[src/rtl/cordic_pkg.sv]
// Shared types and constants for the CORDIC sin/cos engine (angles in Q9.23 degrees).
// Holds the FSM state encoding, the CORDIC gain and the arctangent table.
package cordic_pkg;

    typedef enum logic [1:0] {ST_IDLE, ST_FOLD, ST_ITER, ST_DONE} state_t;

    localparam int IDX_W  = 5;
    localparam int K_Q230 = 652032874;
    localparam int DEG90  = 754974720;
    localparam int DEG180 = 1509949440;

    // round(atan(2^-i) in degrees * 2^23); indices past the table return 0
    function automatic logic [31:0] atan_deg(input logic [IDX_W-1:0] i);
        logic [31:0] v;
        case (i)
            5'd0:  v = 32'd377487360;
            5'd1:  v = 32'd222843801;
            5'd2:  v = 32'd117744544;
            5'd3:  v = 32'd59768969;
            5'd4:  v = 32'd30000467;
            5'd5:  v = 32'd15014858;
            5'd6:  v = 32'd7509261;
            5'd7:  v = 32'd3754860;
            5'd8:  v = 32'd1877459;
            5'd9:  v = 32'd938733;
            5'd10: v = 32'd469367;
            5'd11: v = 32'd234683;
            5'd12: v = 32'd117342;
            5'd13: v = 32'd58671;
            5'd14: v = 32'd29335;
            5'd15: v = 32'd14668;
            5'd16: v = 32'd7334;
            5'd17: v = 32'd3667;
            5'd18: v = 32'd1833;
            5'd19: v = 32'd917;
            5'd20: v = 32'd458;
            5'd21: v = 32'd229;
            5'd22: v = 32'd115;
            5'd23: v = 32'd57;
            5'd24: v = 32'd29;
            5'd25: v = 32'd14;
            5'd26: v = 32'd7;
            5'd27: v = 32'd4;
            5'd28: v = 32'd2;
            5'd29: v = 32'd1;
            default: v = 32'd0;
        endcase
        return v;
    endfunction

endpackage

[src/rtl/cordic_atan_rom.sv]
// Combinational arctangent lookup by iteration index; zero latency, no flow control.
module cordic_atan_rom
    import cordic_pkg::*;
#(
    parameter int AW = 32
) (
    input  logic [IDX_W-1:0] idx_i,
    output logic [AW-1:0]    atan_o
);

    assign atan_o = AW'(atan_deg(idx_i));

endmodule

[src/rtl/cordic_sincos.sv]
// Iterative rotation-mode CORDIC: angle (Q9.23 deg) -> cos/sin (Q2.30), one micro-rotation per clock.
// Latency: done pulses ITER+2 cycles after accept (2 on range error); start is ignored while not idle.
module cordic_sincos
    import cordic_pkg::*;
#(
    parameter int ITER = 24,
    parameter int AW   = 32,
    parameter int DW   = 32
) (
    input  logic                 clk,
    input  logic                 rst,
    input  logic                 start,
    input  logic signed [AW-1:0] angle,
    output logic                 busy,
    output logic                 done,
    output logic                 err,
    output logic signed [DW-1:0] cos_o,
    output logic signed [DW-1:0] sin_o
);

    localparam int XW = DW + 2;
    localparam int ZW = AW + 1;

    localparam logic signed [ZW-1:0] P90  = ZW'(DEG90);
    localparam logic signed [ZW-1:0] N90  = -P90;
    localparam logic signed [ZW-1:0] P180 = ZW'(DEG180);
    localparam logic signed [ZW-1:0] N180 = -P180;
    localparam logic signed [XW:0]   O_MAX = {{(XW-DW+2){1'b0}}, {(DW-1){1'b1}}};
    localparam logic signed [XW:0]   O_MIN = {{(XW-DW+2){1'b1}}, {(DW-1){1'b0}}};

    state_t                  state_q;
    logic signed [AW-1:0]    ang_q;
    logic signed [XW-1:0]    x_q, y_q, x_d, y_d, x_sh, y_sh;
    logic signed [ZW-1:0]    z_q, z_d, ang_z, fold_z, atan_z;
    logic [IDX_W-1:0]        cnt_q;
    logic                    neg_q, rng_q, fold_neg, fold_rng;
    logic                    busy_q, done_q, err_q;
    logic signed [DW-1:0]    cos_q, sin_q;
    logic signed [XW:0]      x_out, y_out;
    logic [AW-1:0]           atan_w;

    cordic_atan_rom #(.AW(AW)) u_rom (
        .idx_i  (cnt_q),
        .atan_o (atan_w)
    );

    function automatic logic signed [DW-1:0] sat(input logic signed [XW:0] v);
        if (v > O_MAX)      return O_MAX[DW-1:0];
        else if (v < O_MIN) return O_MIN[DW-1:0];
        else                return v[DW-1:0];
    endfunction

    assign ang_z  = {ang_q[AW-1], ang_q};
    assign atan_z = $signed({1'b0, atan_w});

    // Fold into [-90, 90]; a 180-degree rotation is undone by negating the result
    always_comb begin
        fold_rng = (ang_z > P180) || (ang_z < N180);
        fold_neg = 1'b0;
        fold_z   = ang_z;
        if (ang_z > P90) begin
            fold_z   = ang_z - P180;
            fold_neg = 1'b1;
        end else if (ang_z < N90) begin
            fold_z   = ang_z + P180;
            fold_neg = 1'b1;
        end
    end

    always_comb begin
        x_sh = x_q >>> cnt_q;
        y_sh = y_q >>> cnt_q;
        if (!z_q[ZW-1]) begin
            x_d = x_q - y_sh;
            y_d = y_q + x_sh;
            z_d = z_q - atan_z;
        end else begin
            x_d = x_q + y_sh;
            y_d = y_q - x_sh;
            z_d = z_q + atan_z;
        end
    end

    always_comb begin
        x_out = {x_q[XW-1], x_q};
        y_out = {y_q[XW-1], y_q};
        if (neg_q) begin
            x_out = -x_out;
            y_out = -y_out;
        end
    end

    always_ff @(posedge clk) begin
        if (rst) begin
            state_q <= ST_IDLE;
            ang_q   <= '0;
            x_q     <= '0;
            y_q     <= '0;
            z_q     <= '0;
            cnt_q   <= '0;
            neg_q   <= 1'b0;
            rng_q   <= 1'b0;
            busy_q  <= 1'b0;
            done_q  <= 1'b0;
            err_q   <= 1'b0;
            cos_q   <= '0;
            sin_q   <= '0;
        end else begin
            done_q <= 1'b0;
            case (state_q)
                ST_IDLE: begin
                    if (start) begin
                        ang_q   <= angle;
                        busy_q  <= 1'b1;
                        state_q <= ST_FOLD;
                    end
                end
                ST_FOLD: begin
                    x_q   <= XW'(K_Q230);
                    y_q   <= '0;
                    z_q   <= fold_z;
                    neg_q <= fold_neg;
                    rng_q <= fold_rng;
                    cnt_q <= '0;
                    if (fold_rng) begin
                        busy_q  <= 1'b0;
                        state_q <= ST_DONE;
                    end else begin
                        state_q <= ST_ITER;
                    end
                end
                ST_ITER: begin
                    x_q   <= x_d;
                    y_q   <= y_d;
                    z_q   <= z_d;
                    cnt_q <= cnt_q + IDX_W'(1);
                    if (cnt_q == IDX_W'(ITER - 1)) begin
                        busy_q  <= 1'b0;
                        state_q <= ST_DONE;
                    end
                end
                ST_DONE: begin
                    done_q  <= 1'b1;
                    err_q   <= rng_q;
                    cos_q   <= rng_q ? '0 : sat(x_out);
                    sin_q   <= rng_q ? '0 : sat(y_out);
                    state_q <= ST_IDLE;
                end
                default: state_q <= ST_IDLE;
            endcase
        end
    end

    assign busy  = busy_q;
    assign done  = done_q;
    assign err   = err_q;
    assign cos_o = cos_q;
    assign sin_o = sin_q;

endmodule
[config.mk]
export PLATFORM = ihp-sg13g2
export DESIGN_NAME = cordic_sincos
export DESIGN_NICKNAME = d
export VERILOG_FILES = /design/src/rtl/cordic_pkg.sv /design/src/rtl/cordic_atan_rom.sv /design/src/rtl/cordic_sincos.sv
export SDC_FILE = /design/constraint.sdc
export NUM_CORES = 1
export LEC_CHECK = 0
export BUFFER_PORTS_ARGS = -buffer_cell sg13g2_buf_2
export CAP_MARGIN = 5
export CORE_AREA = 20 20 371 304
export DETAILED_ROUTE_END_ITERATION = 12
export DIE_AREA = 0 0 391 324
export GPL_ROUTABILITY_DRIVEN = 0
export PLACE_DENSITY = 0.64
export SKIP_CTS_REPAIR_TIMING = 1
export SYNTH_ARGS = -nofsm -noshare
export SYNTH_HDL_FRONTEND = slang
export SYNTH_SLANG_ARGS = --single-unit
[constraint.sdc]
create_clock -name clk -period 9.6 [get_ports clk]
set_clock_uncertainty 0.15 [all_clocks]
set_input_delay 1.92 -clock clk [delete_from_list [all_inputs] [get_ports clk]]
set_output_delay 1.92 -clock clk [all_outputs]
set_load 0.02 [all_outputs]
Word level (Yosys, flattened, before mapping)
Memory sizes are Yosys's and may differ from the RTL's. A register that Yosys moved wholly into a read port is not among the register bits.
Cells that the tools add are included.
- memory bits (writable): 0
- bits of input ports: 35
- bits in registers: 209
- bits in latches: 0
- ROM bits: 928
- memories: 1
- word-level logic and storage cells: 79
- memory list (memory ; words ; width ; rd ports ; clocked after memory_dff ; wr ports ; RTL line ; source):
    (name not given) ; 32 ; 29 ; 1 ; 1 ; 0 ; cordic_pkg.sv:15 ; case (i)
- divide/modulo/power cells: 0
- shifts and indexed selects: 2
- $mul: 0
- equality and inequality tests: 7
- reductions and logical operators: 7
- $add $sub $neg: 11
- magnitude comparators: 8
- multiplexer cells: 30
- bitwise logic cells: 0
- operators with widths (operator ; count):
    32-bit 2-to-1 mux ; 6
    34-bit one-hot mux with 2 select lines ; 2
    33-bit 2-to-1 mux ; 3
    35-bit by 32-bit > comparator with 1-bit output (second input constant) ; 2
    35-bit by 32-bit less-than comparator with 1-bit output (second input constant) ; 2
    35-bit 2-to-1 mux ; 2
    34-bit negation with 35-bit output ; 2
    34-bit adder ; 2
    34-bit 2-to-1 mux ; 2
    34-bit by 5-bit >>> shifter with 34-bit output ; 2
    34-bit subtractor ; 2
    33-bit one-hot mux with 2 select lines ; 1
    32-bit by 32-bit adder with 33-bit output (second input constant) ; 1
    33-bit adder ; 1
    32-bit by 32-bit subtractor with 33-bit output (second input constant) ; 1
    33-bit subtractor ; 1
    32-bit by 31-bit > comparator with 1-bit output (second input constant) ; 1
    32-bit > comparator (second input constant) ; 1
    32-bit by 31-bit less-than comparator with 1-bit output (second input constant) ; 1
    32-bit less-than comparator (second input constant) ; 1
    5-bit 2-to-1 mux ; 2
    5-bit one-hot mux with 2 select lines ; 1
    2-bit one-hot mux with 4 select lines ; 1
    1-bit 2-to-1 mux ; 7
    other kinds (13) ; 18

Depth between registers and ports, before layout
Gate-level depths: netlist (run 1).
- word-level depth: 6
- gate-level depth with buffers: 38
- depth with buffers taken out: 25

Cells and area by module
A second synthesis (run 1) with hierarchy kept.
- cell total of the unflattened synthesis: 3912
- area total of the unflattened synthesis: 50151.3 um^2
- modules (own cells, without submodules) (module ; area each (um^2) ; cells an instance ; instances):
    cordic_sincos ; 48531.1 ; 3751 ; 1
    cordic_atan_rom ; 1620.1 ; 161 ; 1

Worst setup path after synthesis (run 1)
OpenSTA, ideal clock, no wires.
- path kind: reg-to-reg
- start: register cnt_q[1]
- end: register y_q[32]
- data arrival time: 4.139 ns
- stages on the path, launching flop included: 33
- setup slack: 5.183 ns
- cell sequence: dfrbpq_1 -> buf_8 -> buf_8 -> buf_8 -> buf_16 -> mux4_1 -> mux4_1 -> or2_1 -> a221oi_1 -> and4_1 -> buf_4 -> nand4_1 -> buf_4 -> nor4_2 -> and2_1 -> nor2_1 -> xnor2_1 -> and2_1 -> buf_2 -> or3_1 -> a21oi_1 -> nor4_1 -> nor4_2 -> buf_8 -> a221oi_1 -> nor4_2 -> nand4_1 -> nand3_1 -> a221oi_1 -> o21ai_1 -> mux2_1 -> a21o_1 -> o21ai_1
- longest elaborated chain between the ends: 4
- elaborated cells on any way between the ends: 5
- those cells by class: add/sub (2); shift (1); mux (2)
- ends and longest elaborated chain (element ; RTL line ; source):
    from (decl) ; cordic_sincos.sv:35 ; logic [IDX_W-1:0] cnt_q;
    from (signal assigned) ; cordic_sincos.sv:136 ; cnt_q <= cnt_q + IDX_W'(1);
    34-bit by 5-bit >>> shifter with 34-bit output (*) ; cordic_sincos.sv:71 ; x_sh = x_q >>> cnt_q;
    34-bit adder or 34-bit subtractor (tied branches) ; cordic_sincos.sv:75, cordic_sincos.sv:79 ;
    34-bit 2-to-1 mux (*) ; cordic_sincos.sv:73 ; if (!z_q[ZW-1]) begin
    34-bit one-hot mux with 2 select lines (*) ; cordic_sincos.sv:110 ; case (state_q)
    to (signal assigned) ; cordic_sincos.sv:134 ; y_q <= y_d;
    to (decl) ; cordic_sincos.sv:33 ; logic signed [XW-1:0] x_q, y_q, x_d, y_d, x_sh, y_sh;
Every way passes the cells marked *; elsewhere a longest branch is shown, timed or not.
A chain may end at the register's enable or synchronous reset.

Final worst setup path (run 1)
Same ends and word-level chain as after synthesis.

==> impl_metrics.json, run 1 <==
{
  "outcome": "complete, no violations",
  "grt_overflow_total": 0,
  "hpwl_um": 93800,
  "vias": 26500,
  "port_buffers": 101,
  "avgSynthCellArea_um2": 12.9,
  "cp_slowest_cell": "nand4_1",
  "ys.flop_type": "dfrbpq_1",
  "fp.dieH_um": 324,
  "power_uw": 3970,
  "cts-root-buf": "buf_16",
  "tightest_slew_ps": 544,
  "drv_fanout": 0,
  "fin_crit_ps": 6380,
  "initial_core_util_pct": 49.9,
  "grt_pass1_vias": 26700,
  "nNetsFinal": 4071,
  "hp-class": "reg -> reg",
  "fmax_ghz": 0.157,
  "worstSetupPathType": "reg -> reg",
  "cp_common_cell": "buf_1",
  "crit_path_end_kind": "flop",
  "syn2layout_area_growth_pct": 5.17,
  "multi_input_area_um2": 31700,
  "ys_warn_count": 1,
  "dpl_worst_slack_ps": 3370,
  "ys_types": 39,
  "startpoint_type": "flop",
  "grt_use_total_pct": 11.4,
  "route.metal3.wl_um": 59700,
  "htree_levels": 3,
  "rsz0062_at_grt": "false",
  "clk_latency_ps": 290,
  "drt_iter0_drc": 1550,
  "core_area_um2": 98000,
  "row_count": 74,
  "wl_metal2_um": 50900,
  "antenna_found_initial": 0,
  "max_slew_margin_pct": 78.3,
  "ys_seq_area_share_pct": 23.8,
  "final_cell_mix": "432 x nor2_1, 409 x nand2_1, 396 x buf_1",
  "via_per_inst": 6.57,
  "tap_cells": 0,
  "setup-violations-final": 0,
  "grt_max_degree": 9,
  "final_common_cell": "nor2_1",
  "antennaDiodeCount": 0,
  "cap_viol_max_count": 0,
  "report.final.slew_viol_count": 0,
  "numCtsBuffers": 39,
  "drive_gt1_share_pct": 4.11,
  "wl_metal4_um": 3750,
  "period_share_pct": 66.5,
  "grt_pass1_wl_um": 176000,
  "required_ps": 9600,
  "ir_drop_mv": 2.20,
  "cp_max_fo": 8,
  "worst_slack_ps": 3220,
  "finalHoldViolCount": 0,
  "remaining_drc_errors": 0,
  "worstPathArrival_ps": 6380,
  "io_pins": 102,
  "synthCells": 3796,
  "leakagePower_uw": 3.09,
  "drt_wl_total_um": 115000,
  "ant_nets": 0,
  "die_width_um": 391,
  "first_pass_iters": 6,
  "die-area_um2": 127000,
  "netlist_area_um2": 48900,
  "tns_ps": 0,
  "seq_area_um2": 11700,
  "cts_tree": "done",
  "cts_num_sinks": 238,
  "ctsLongestPathBuffers": 3,
  "post_drt_wl_per_cell_um": 28.5,
  "fillers": 5932,
  "crit_path_max_incr_delay_ps": 370,
  "clkTransAtPathRegs_ps": 30,
  "p_per_area_nw_per_um2": 77.2,
  "synth_seq_cells": 238
}
[synthesized netlist by cell type, types with 3 or more instances]
cell | number | area, µm²
nor3_2 | 8 | 131
buf_2 | 112 | 1020
or4_1 | 7 | 102
a21o_1 | 53 | 673
buf_1 | 371 | 2690
nor4_1 | 42 | 457
nand3b_1 | 22 | 279
nand4_1 | 42 | 457
a21oi_1 | 316 | 2870
a21oi_2 | 3 | 43.5
inv_1 | 126 | 686
and4_1 | 12 | 174
o21ai_1 | 296 | 2690
nand2b_1 | 64 | 581
nor2b_1 | 42 | 381
nand2_1 | 409 | 2970
xnor2_1 | 189 | 2740
or3_1 | 25 | 318
nor4_2 | 8 | 174
mux4_1 | 85 | 3240
dfrbpq_1 | 238 | 11700
buf_4 | 19 | 276
nand3_1 | 146 | 1320
xor2_1 | 75 | 1090
a221oi_1 | 126 | 1830
buf_8 | 29 | 684
and2_1 | 101 | 916
and3_1 | 17 | 216
mux2_1 | 152 | 2760
a22oi_1 | 75 | 814
or2_1 | 34 | 308
nor2_1 | 432 | 3140
nor3_1 | 111 | 1010
buf_16 | 4 | 181
[worst max-delay path: cells and delay by family, from the launching register on]
kind            cells  cell delay [ps]
mux                 3              710
compound gates      9             1290
flops               1              280
buf+inv             4             1100
simple gates       13             2710
[kinds of logic after synthesis]
group / synth area share [%]
muxes: 12.3
DFF: 23.8
xor gates and xnor gates: 7.83
and+or+nand+nor: 26.5
other: 0.0148
buffers and inverters: 11.3
AOI/OAI and AO/OA: 18.2
[final timing paths]
path	from	endpoint	slack [ps]	cells past startpoint
setup / recovery	cnt_q[1]$_SDFFE_PP0P_	y_q[32]$_SDFFE_PP0P_	3220	29
hold / removal	ang_q[25]$_SDFFE_PP0P_	ang_q[25]$_SDFFE_PP0P_	140	2
setup reg to reg	cnt_q[1]$_SDFFE_PP0P_	y_q[32]$_SDFFE_PP0P_	3220	29
hold reg to reg	ang_q[25]$_SDFFE_PP0P_	ang_q[25]$_SDFFE_PP0P_	140	2
[metrics by stage]
stage	hold slack, ps	utilization, %	instances	cell area (µm²)
detailed placement	141	50.6	3995	49600
floorplan	137	-	4033	50600
CTS	148	52.5	4037	51400
global placement	140	50.6	3995	49600
global route	170	52.5	4037	51400
finish	144	52.5	4037	51400
[layer usage]
metal   share of wire, %  vias to the layer above  track usage, %
Metal5              0.66                        -           0.218
Metal4               3.3                       50           0.256
Metal3                52                      695            21.8
Metal2                44                    12200            23.3
Metal1                 -                    13500               -
[cell type report]
type,instances,area share [%]
multi-input combinational,2895,61.6
sequential,238,22.7
timing repair buffer,497,7.37
clock buffer,41,3.61
tie,238,3.36
inverter,127,1.35
clock inverter,1,0.0141
[sequential cells by signal (all words and copies together) (netlist names), 2 cells and up]
| signal | flops |
|---|---|
| z_q | 33 |
| ang_q | 32 |
| sin_o | 32 |
| u_rom.atan_o | 29 |
| cnt_q | 5 |
| x_q | 34 |
| state_q | 2 |
| cos_o | 32 |
| y_q | 34 |
[power breakdown]
group	total, µW	switching, µW	internal [µW]
registers	1470	55.3	1420
clock network	961	336	622
logic	1540	929	608
total	3970	1320	2650
(Power assumes the default switching activity.)
==> run 2: changes to the inputs <==
--- a/config.mk
+++ b/config.mk
@@ -11,7 +11,7 @@
 export DETAILED_ROUTE_END_ITERATION = 12
 export DIE_AREA = 0 0 391 324
 export GPL_ROUTABILITY_DRIVEN = 0
-export PLACE_DENSITY = 0.64
+export PLACE_DENSITY = 0.67
 export SKIP_CTS_REPAIR_TIMING = 1
 export SYNTH_ARGS = -nofsm -noshare
 export SYNTH_HDL_FRONTEND = slang
==> constraint.sdc (replaced) <==
create_clock -name clk -period 5.7 [get_ports clk]
set_clock_uncertainty 0.15 [all_clocks]
set_input_delay 1.14 -clock clk [delete_from_list [all_inputs] [get_ports clk]]
set_output_delay 1.14 -clock clk [all_outputs]
set_load 0.02 [all_outputs]
==> impl_metrics.json, run 2 (same netlist as run 1, synthesis figures left out) <==
{
  "grt_overflow_total": 0,
  "period_share_pct": 96.5,
  "report.final.slew_viol_count": 0,
  "syn2layout_area_growth_pct": 6.11,
  "antenna_found_initial": 0,
  "dpl_worst_slack_ps": 139,
  "dpl_cell_area_um2": 49800,
  "clkPwrFrac_pct": 24.0,
  "fp.dieH_um": 324,
  "ir_drop_mv": 2.89,
  "grt_max_degree": 9,
  "combPwrFrac_pct": 39.0,
  "cts_tree": "done",
  "tightest_slew_ps": 550,
  "die_width_um": 391,
  "seq_power_share_pct": 37.0,
  "grt_pass1_wl_um": 177000,
  "ctsLongestPathBuffers": 3,
  "final_common_cell": "nor2_1",
  "final_cell_area_um2": 51900,
  "fin_crit_ps": 5500,
  "die-area_um2": 127000,
  "fin_util_pct": 53.0,
  "max_slew_margin_pct": 78.1,
  "tap_cells": 0,
  "ant_nets": 0,
  "initial_core_util_pct": 49.9,
  "cts-root-buf": "buf_16",
  "port_buffers": 101,
  "grt_use_total_pct": 11.5,
  "worst_slack_ps": 201,
  "crit_path_end_kind": "flop",
  "p_sw_uw": 2240,
  "antennaDiodeCount": 0,
  "top_regs": "x_q (34), y_q (34), z_q (33)",
  "post_drt_wl_per_cell_um": 28.6,
  "worstSetupPathType": "reg -> reg",
  "row_count": 74,
  "cap_viol_max_count": 0,
  "cts_num_sinks": 238,
  "hpwl_um": 94800,
  "clk_latency_ps": 290,
  "setup-violations-final": 0,
  "clkTransAtPathRegs_ps": 30,
  "cell_internal_pwr_uw": 4480,
  "fmax_ghz": 0.182,
  "first_pass_iters": 5,
  "cp_common_cell": "o21ai_1",
  "io_pins": 102,
  "power_uw": 6730,
  "core_area_um2": 98000,
  "grt_pass1_vias": 26400,
  "startpoint_type": "flop",
  "hp-class": "reg -> reg",
  "drive_gt1_share_pct": 5.00,
  "switching_share_pct": 33.3,
  "drv_fanout": 0,
  "numCtsBuffers": 39,
  "final_cell_mix": "432 x nor2_1, 409 x nand2_1, 409 x buf_1",
  "crit_path_max_incr_delay_ps": 360,
  "p_per_area_nw_per_um2": 130,
  "drt_iter0_drc": 1756,
  "drt_wl_total_um": 117000,
  "worstPathArrival_ps": 5490,
  "outcome": "complete, no violations",
  "nNetsFinal": 4116,
  "leakagePower_uw": 3.07,
  "via_per_inst": 6.58,
  "cp_slowest_cell": "nand4_1",
  "cp_max_fo": 8,
  "remaining_drc_errors": 0,
  "vias": 26900,
  "finalHoldViolCount": 0,
  "whs_ps": 149,
  "required_ps": 5690,
  "htree_levels": 3
}
==> run 2: changes by cell type in the layout (fill, tap and decap cells not counted) <==
cell,previous run,this run
a21oi_1,316,315
buf_1,396,409
nor3_2,8,10
nor4_2,8,9
buf_2,101,127
dfrbpq_1,238,236
dfrbpq_2,0,2
a21oi_2,3,4
buf_4,0,5
nor4_1,42,41
buf_8,0,1
nor3_1,111,109
==> run 2: power by group through the flow <==
| stage | Sequential, µW | Clock, µW | Combinational (µW) |
|---|---|---|---|
| after floorplan | 2430 | 0 | 2180 |
| after global placement | 2510 | 0 | 2510 |
| after detailed placement | 2510 | 0 | 2530 |
| after CTS | 2490 | 1630 | 2550 |
| after global routing | 2500 | 1700 | 2880 |
| final | 2490 | 1610 | 2630 |
==> run 2: layout make-up <==
class / count / area (µm²)
Timing Repair Buffer: 542 / 4220
Multi-Input combinational cell: 2895 / 31700
Inverter: 127 / 693
Clock inverter: 1 / 7.26
Sequential cell: 238 / 11700
Clock buffer: 41 / 1860
Tie cell: 238 / 1730
Fill cell: 5913 / 46100
==> run 2: per-stage QoR <==
step	setup TNS [ps]	instances
after global routing	-47.1	4082
after global placement	0	4018
after detailed placement	0	4018
after CTS	0	4060
final	0	4082
after floorplan	0	4033
==> run 2: worst paths after layout <==
check                                       startpoint                endpoint  slack (ps)  cells after the start
worst min-delay path            ang_q[25]$_SDFFE_PP0P_  ang_q[25]$_SDFFE_PP0P_         150                      2
worst max register to register   cnt_q[0]$_SDFFE_PP0P_    y_q[32]$_SDFFE_PP0P_         200                     28
worst min register to register  ang_q[25]$_SDFFE_PP0P_  ang_q[25]$_SDFFE_PP0P_         150                      2
worst max-delay path             cnt_q[0]$_SDFFE_PP0P_    y_q[32]$_SDFFE_PP0P_         200                     28
==> run 2: metal layers <==
| metal | GRT usage, % | wire [µm] | up-vias |
|---|---|---|---|
| Metal2 | 23.3 | 50500 | 12300 |
| Metal5 | 0.117 | 748 | - |
| Metal3 | 22.1 | 60400 | 824 |
| Metal1 | - | - | 13600 |
| Metal4 | 0.544 | 5210 | 63 |
==> run 2: critical path: cells and delay by family (launching register included) <==
kind                   cells  cell delay (ps)
AOI/OAI and AO/OA         10             1480
buffers and inverters      4              800
DFF                        1              240
muxes                      2              450
and+or+nand+nor           12             2210
==> run 3: changes to the inputs <==
--- a/config.mk
+++ b/config.mk
@@ -12,6 +12,7 @@
 export DIE_AREA = 0 0 391 324
 export GPL_ROUTABILITY_DRIVEN = 0
 export PLACE_DENSITY = 0.67
+export RECOVER_POWER = 100
 export SKIP_CTS_REPAIR_TIMING = 1
 export SYNTH_ARGS = -nofsm -noshare
 export SYNTH_HDL_FRONTEND = slang
==> impl_metrics.json, run 3 (same netlist as run 1, synthesis figures left out) <==
{
  "cp_slowest_cell": "nand4_1",
  "hpwl_um": 94800,
  "top_regs": "x_q (34), y_q (34), z_q (33)",
  "die-area_um2": 127000,
  "drive_gt1_share_pct": 3.28,
  "first_pass_iters": 5,
  "nNetsFinal": 4116,
  "grt_use_total_pct": 11.5,
  "post_drt_wl_per_cell_um": 28.6,
  "ctsLongestPathBuffers": 3,
  "critical_path.top_delay_family": "simple AND/OR/NAND/NOR gates",
  "critical_path_buf_inv_count": 4,
  "wl_metal2_um": 49900,
  "multi_input_area_um2": 31700,
  "cap_viol_max_count": 0,
  "fin_cells": 4082,
  "via_per_inst": 6.59,
  "setup-violations-final": 0,
  "vias": 26900,
  "antenna_found_initial": 0,
  "hp-class": "reg -> reg",
  "tightest_slew_ps": 544,
  "grt_pass1_wl_um": 177000,
  "fmax_ghz": 0.183,
  "io_pins": 102,
  "crit_path_max_incr_delay_ps": 350,
  "cp_common_cell": "o21ai_1",
  "worstPathArrival_ps": 5460,
  "grt_overflow_total": 0,
  "seq_area_um2": 11700,
  "p_per_area_nw_per_um2": 130,
  "tap_cells": 0,
  "period_share_pct": 96.1,
  "reg2regPathDepth": 28,
  "startpoint_type": "flop",
  "cts_num_sinks": 238,
  "grt_pass1_vias": 26400,
  "ant_nets": 0,
  "cts-root-buf": "buf_16",
  "core_area_um2": 98000,
  "initial_core_util_pct": 49.9,
  "final_cell_mix": "477 x buf_1, 432 x nor2_1, 409 x nand2_1",
  "syn2layout_area_growth_pct": 5.81,
  "report.final.slew_viol_count": 0,
  "htree_levels": 3,
  "remaining_drc_errors": 0,
  "fp.dieH_um": 324,
  "tns_ps": 0,
  "fin_crit_ps": 5480,
  "fin_util_pct": 52.8,
  "clk_latency_ps": 290,
  "drt_wl_total_um": 117000,
  "numCtsBuffers": 39,
  "wl_metal4_um": 5620,
  "row_count": 74,
  "grt_max_degree": 9,
  "leakagePower_uw": 3.07,
  "die_width_um": 391,
  "cts_tree": "done",
  "whs_path_depth": 2,
  "worstSetupPathType": "reg -> reg",
  "finalHoldViolCount": 0,
  "cp_max_fo": 8,
  "numPlacedInstances": 4018,
  "fillers": 5933,
  "drv_fanout": 0,
  "power_uw": 6730,
  "final_common_cell": "buf_1",
  "ir_drop_mv": 2.89,
  "outcome": "complete, no violations",
  "drt_iter0_drc": 1697,
  "route.metal3.wl_um": 60700,
  "crit_path_end_kind": "flop",
  "required_ps": 5690,
  "cp_num_cells": 28,
  "clkTransAtPathRegs_ps": 30,
  "antennaDiodeCount": 0,
  "max_slew_margin_pct": 78.3,
  "port_buffers": 101
}
run 3: changes by cell type in the layout (fill, tap and decap cells not counted):
cell	before	now
nor4_1	41	43
buf_1	409	477
nor4_2	9	7
buf_2	127	59
run 3: cell type report:
class                   instances  area share, %
tie cells                     238           3.34
inverters                     127           1.34
repair buffers                542           7.91
clock buffers                  41           3.59
flip-flops and latches        238           22.5
clock inverters                 1         0.0140
multi-input cells            2895           61.3
run 3: final timing paths:
check	start	end	slack [ps]
worst min-delay path	ang_q[25]$_SDFFE_PP0P_	ang_q[25]$_SDFFE_PP0P_	150
worst max-delay path	cnt_q[0]$_SDFFE_PP0P_	y_q[32]$_SDFFE_PP0P_	220
worst min register to register	ang_q[25]$_SDFFE_PP0P_	ang_q[25]$_SDFFE_PP0P_	150
worst max register to register	cnt_q[0]$_SDFFE_PP0P_	y_q[32]$_SDFFE_PP0P_	220
run 3: through the flow:
stage | hold WS (ps) | worst slack, ps | instance area, µm²
after global placement | 138 | 282 | 49800
final | 149 | 224 | 51800
after floorplan | 137 | 1280 | 50600
after detailed placement | 142 | 139 | 49800
after CTS | 148 | 78.4 | 51600
after global routing | 164 | -44.6 | 51800
run 3: where the power goes:
group          internal, µW  total [µW]  switching, µW
combinational          1040        2620           1580
sequential             2390        2490           99.3
clock                  1050        1610            562
run 3: worst register-to-register path: cells and delay by family (launching register included):
kind	cells	stage delay, ps
multiplexers	2	450
AND/OR/NAND/NOR	12	2220
flip-flops	1	240
AO/OA/AOI/OAI	10	1480
buffers and inverters	4	820
run 3: metal layers:
layer	GRT usage (%)	vias up	part of all wire [%]
Metal5	0.117	-	0.54
Metal1	-	13600	-
Metal3	22.1	804	52
Metal4	0.544	45	4.8
Metal2	23.3	12400	43
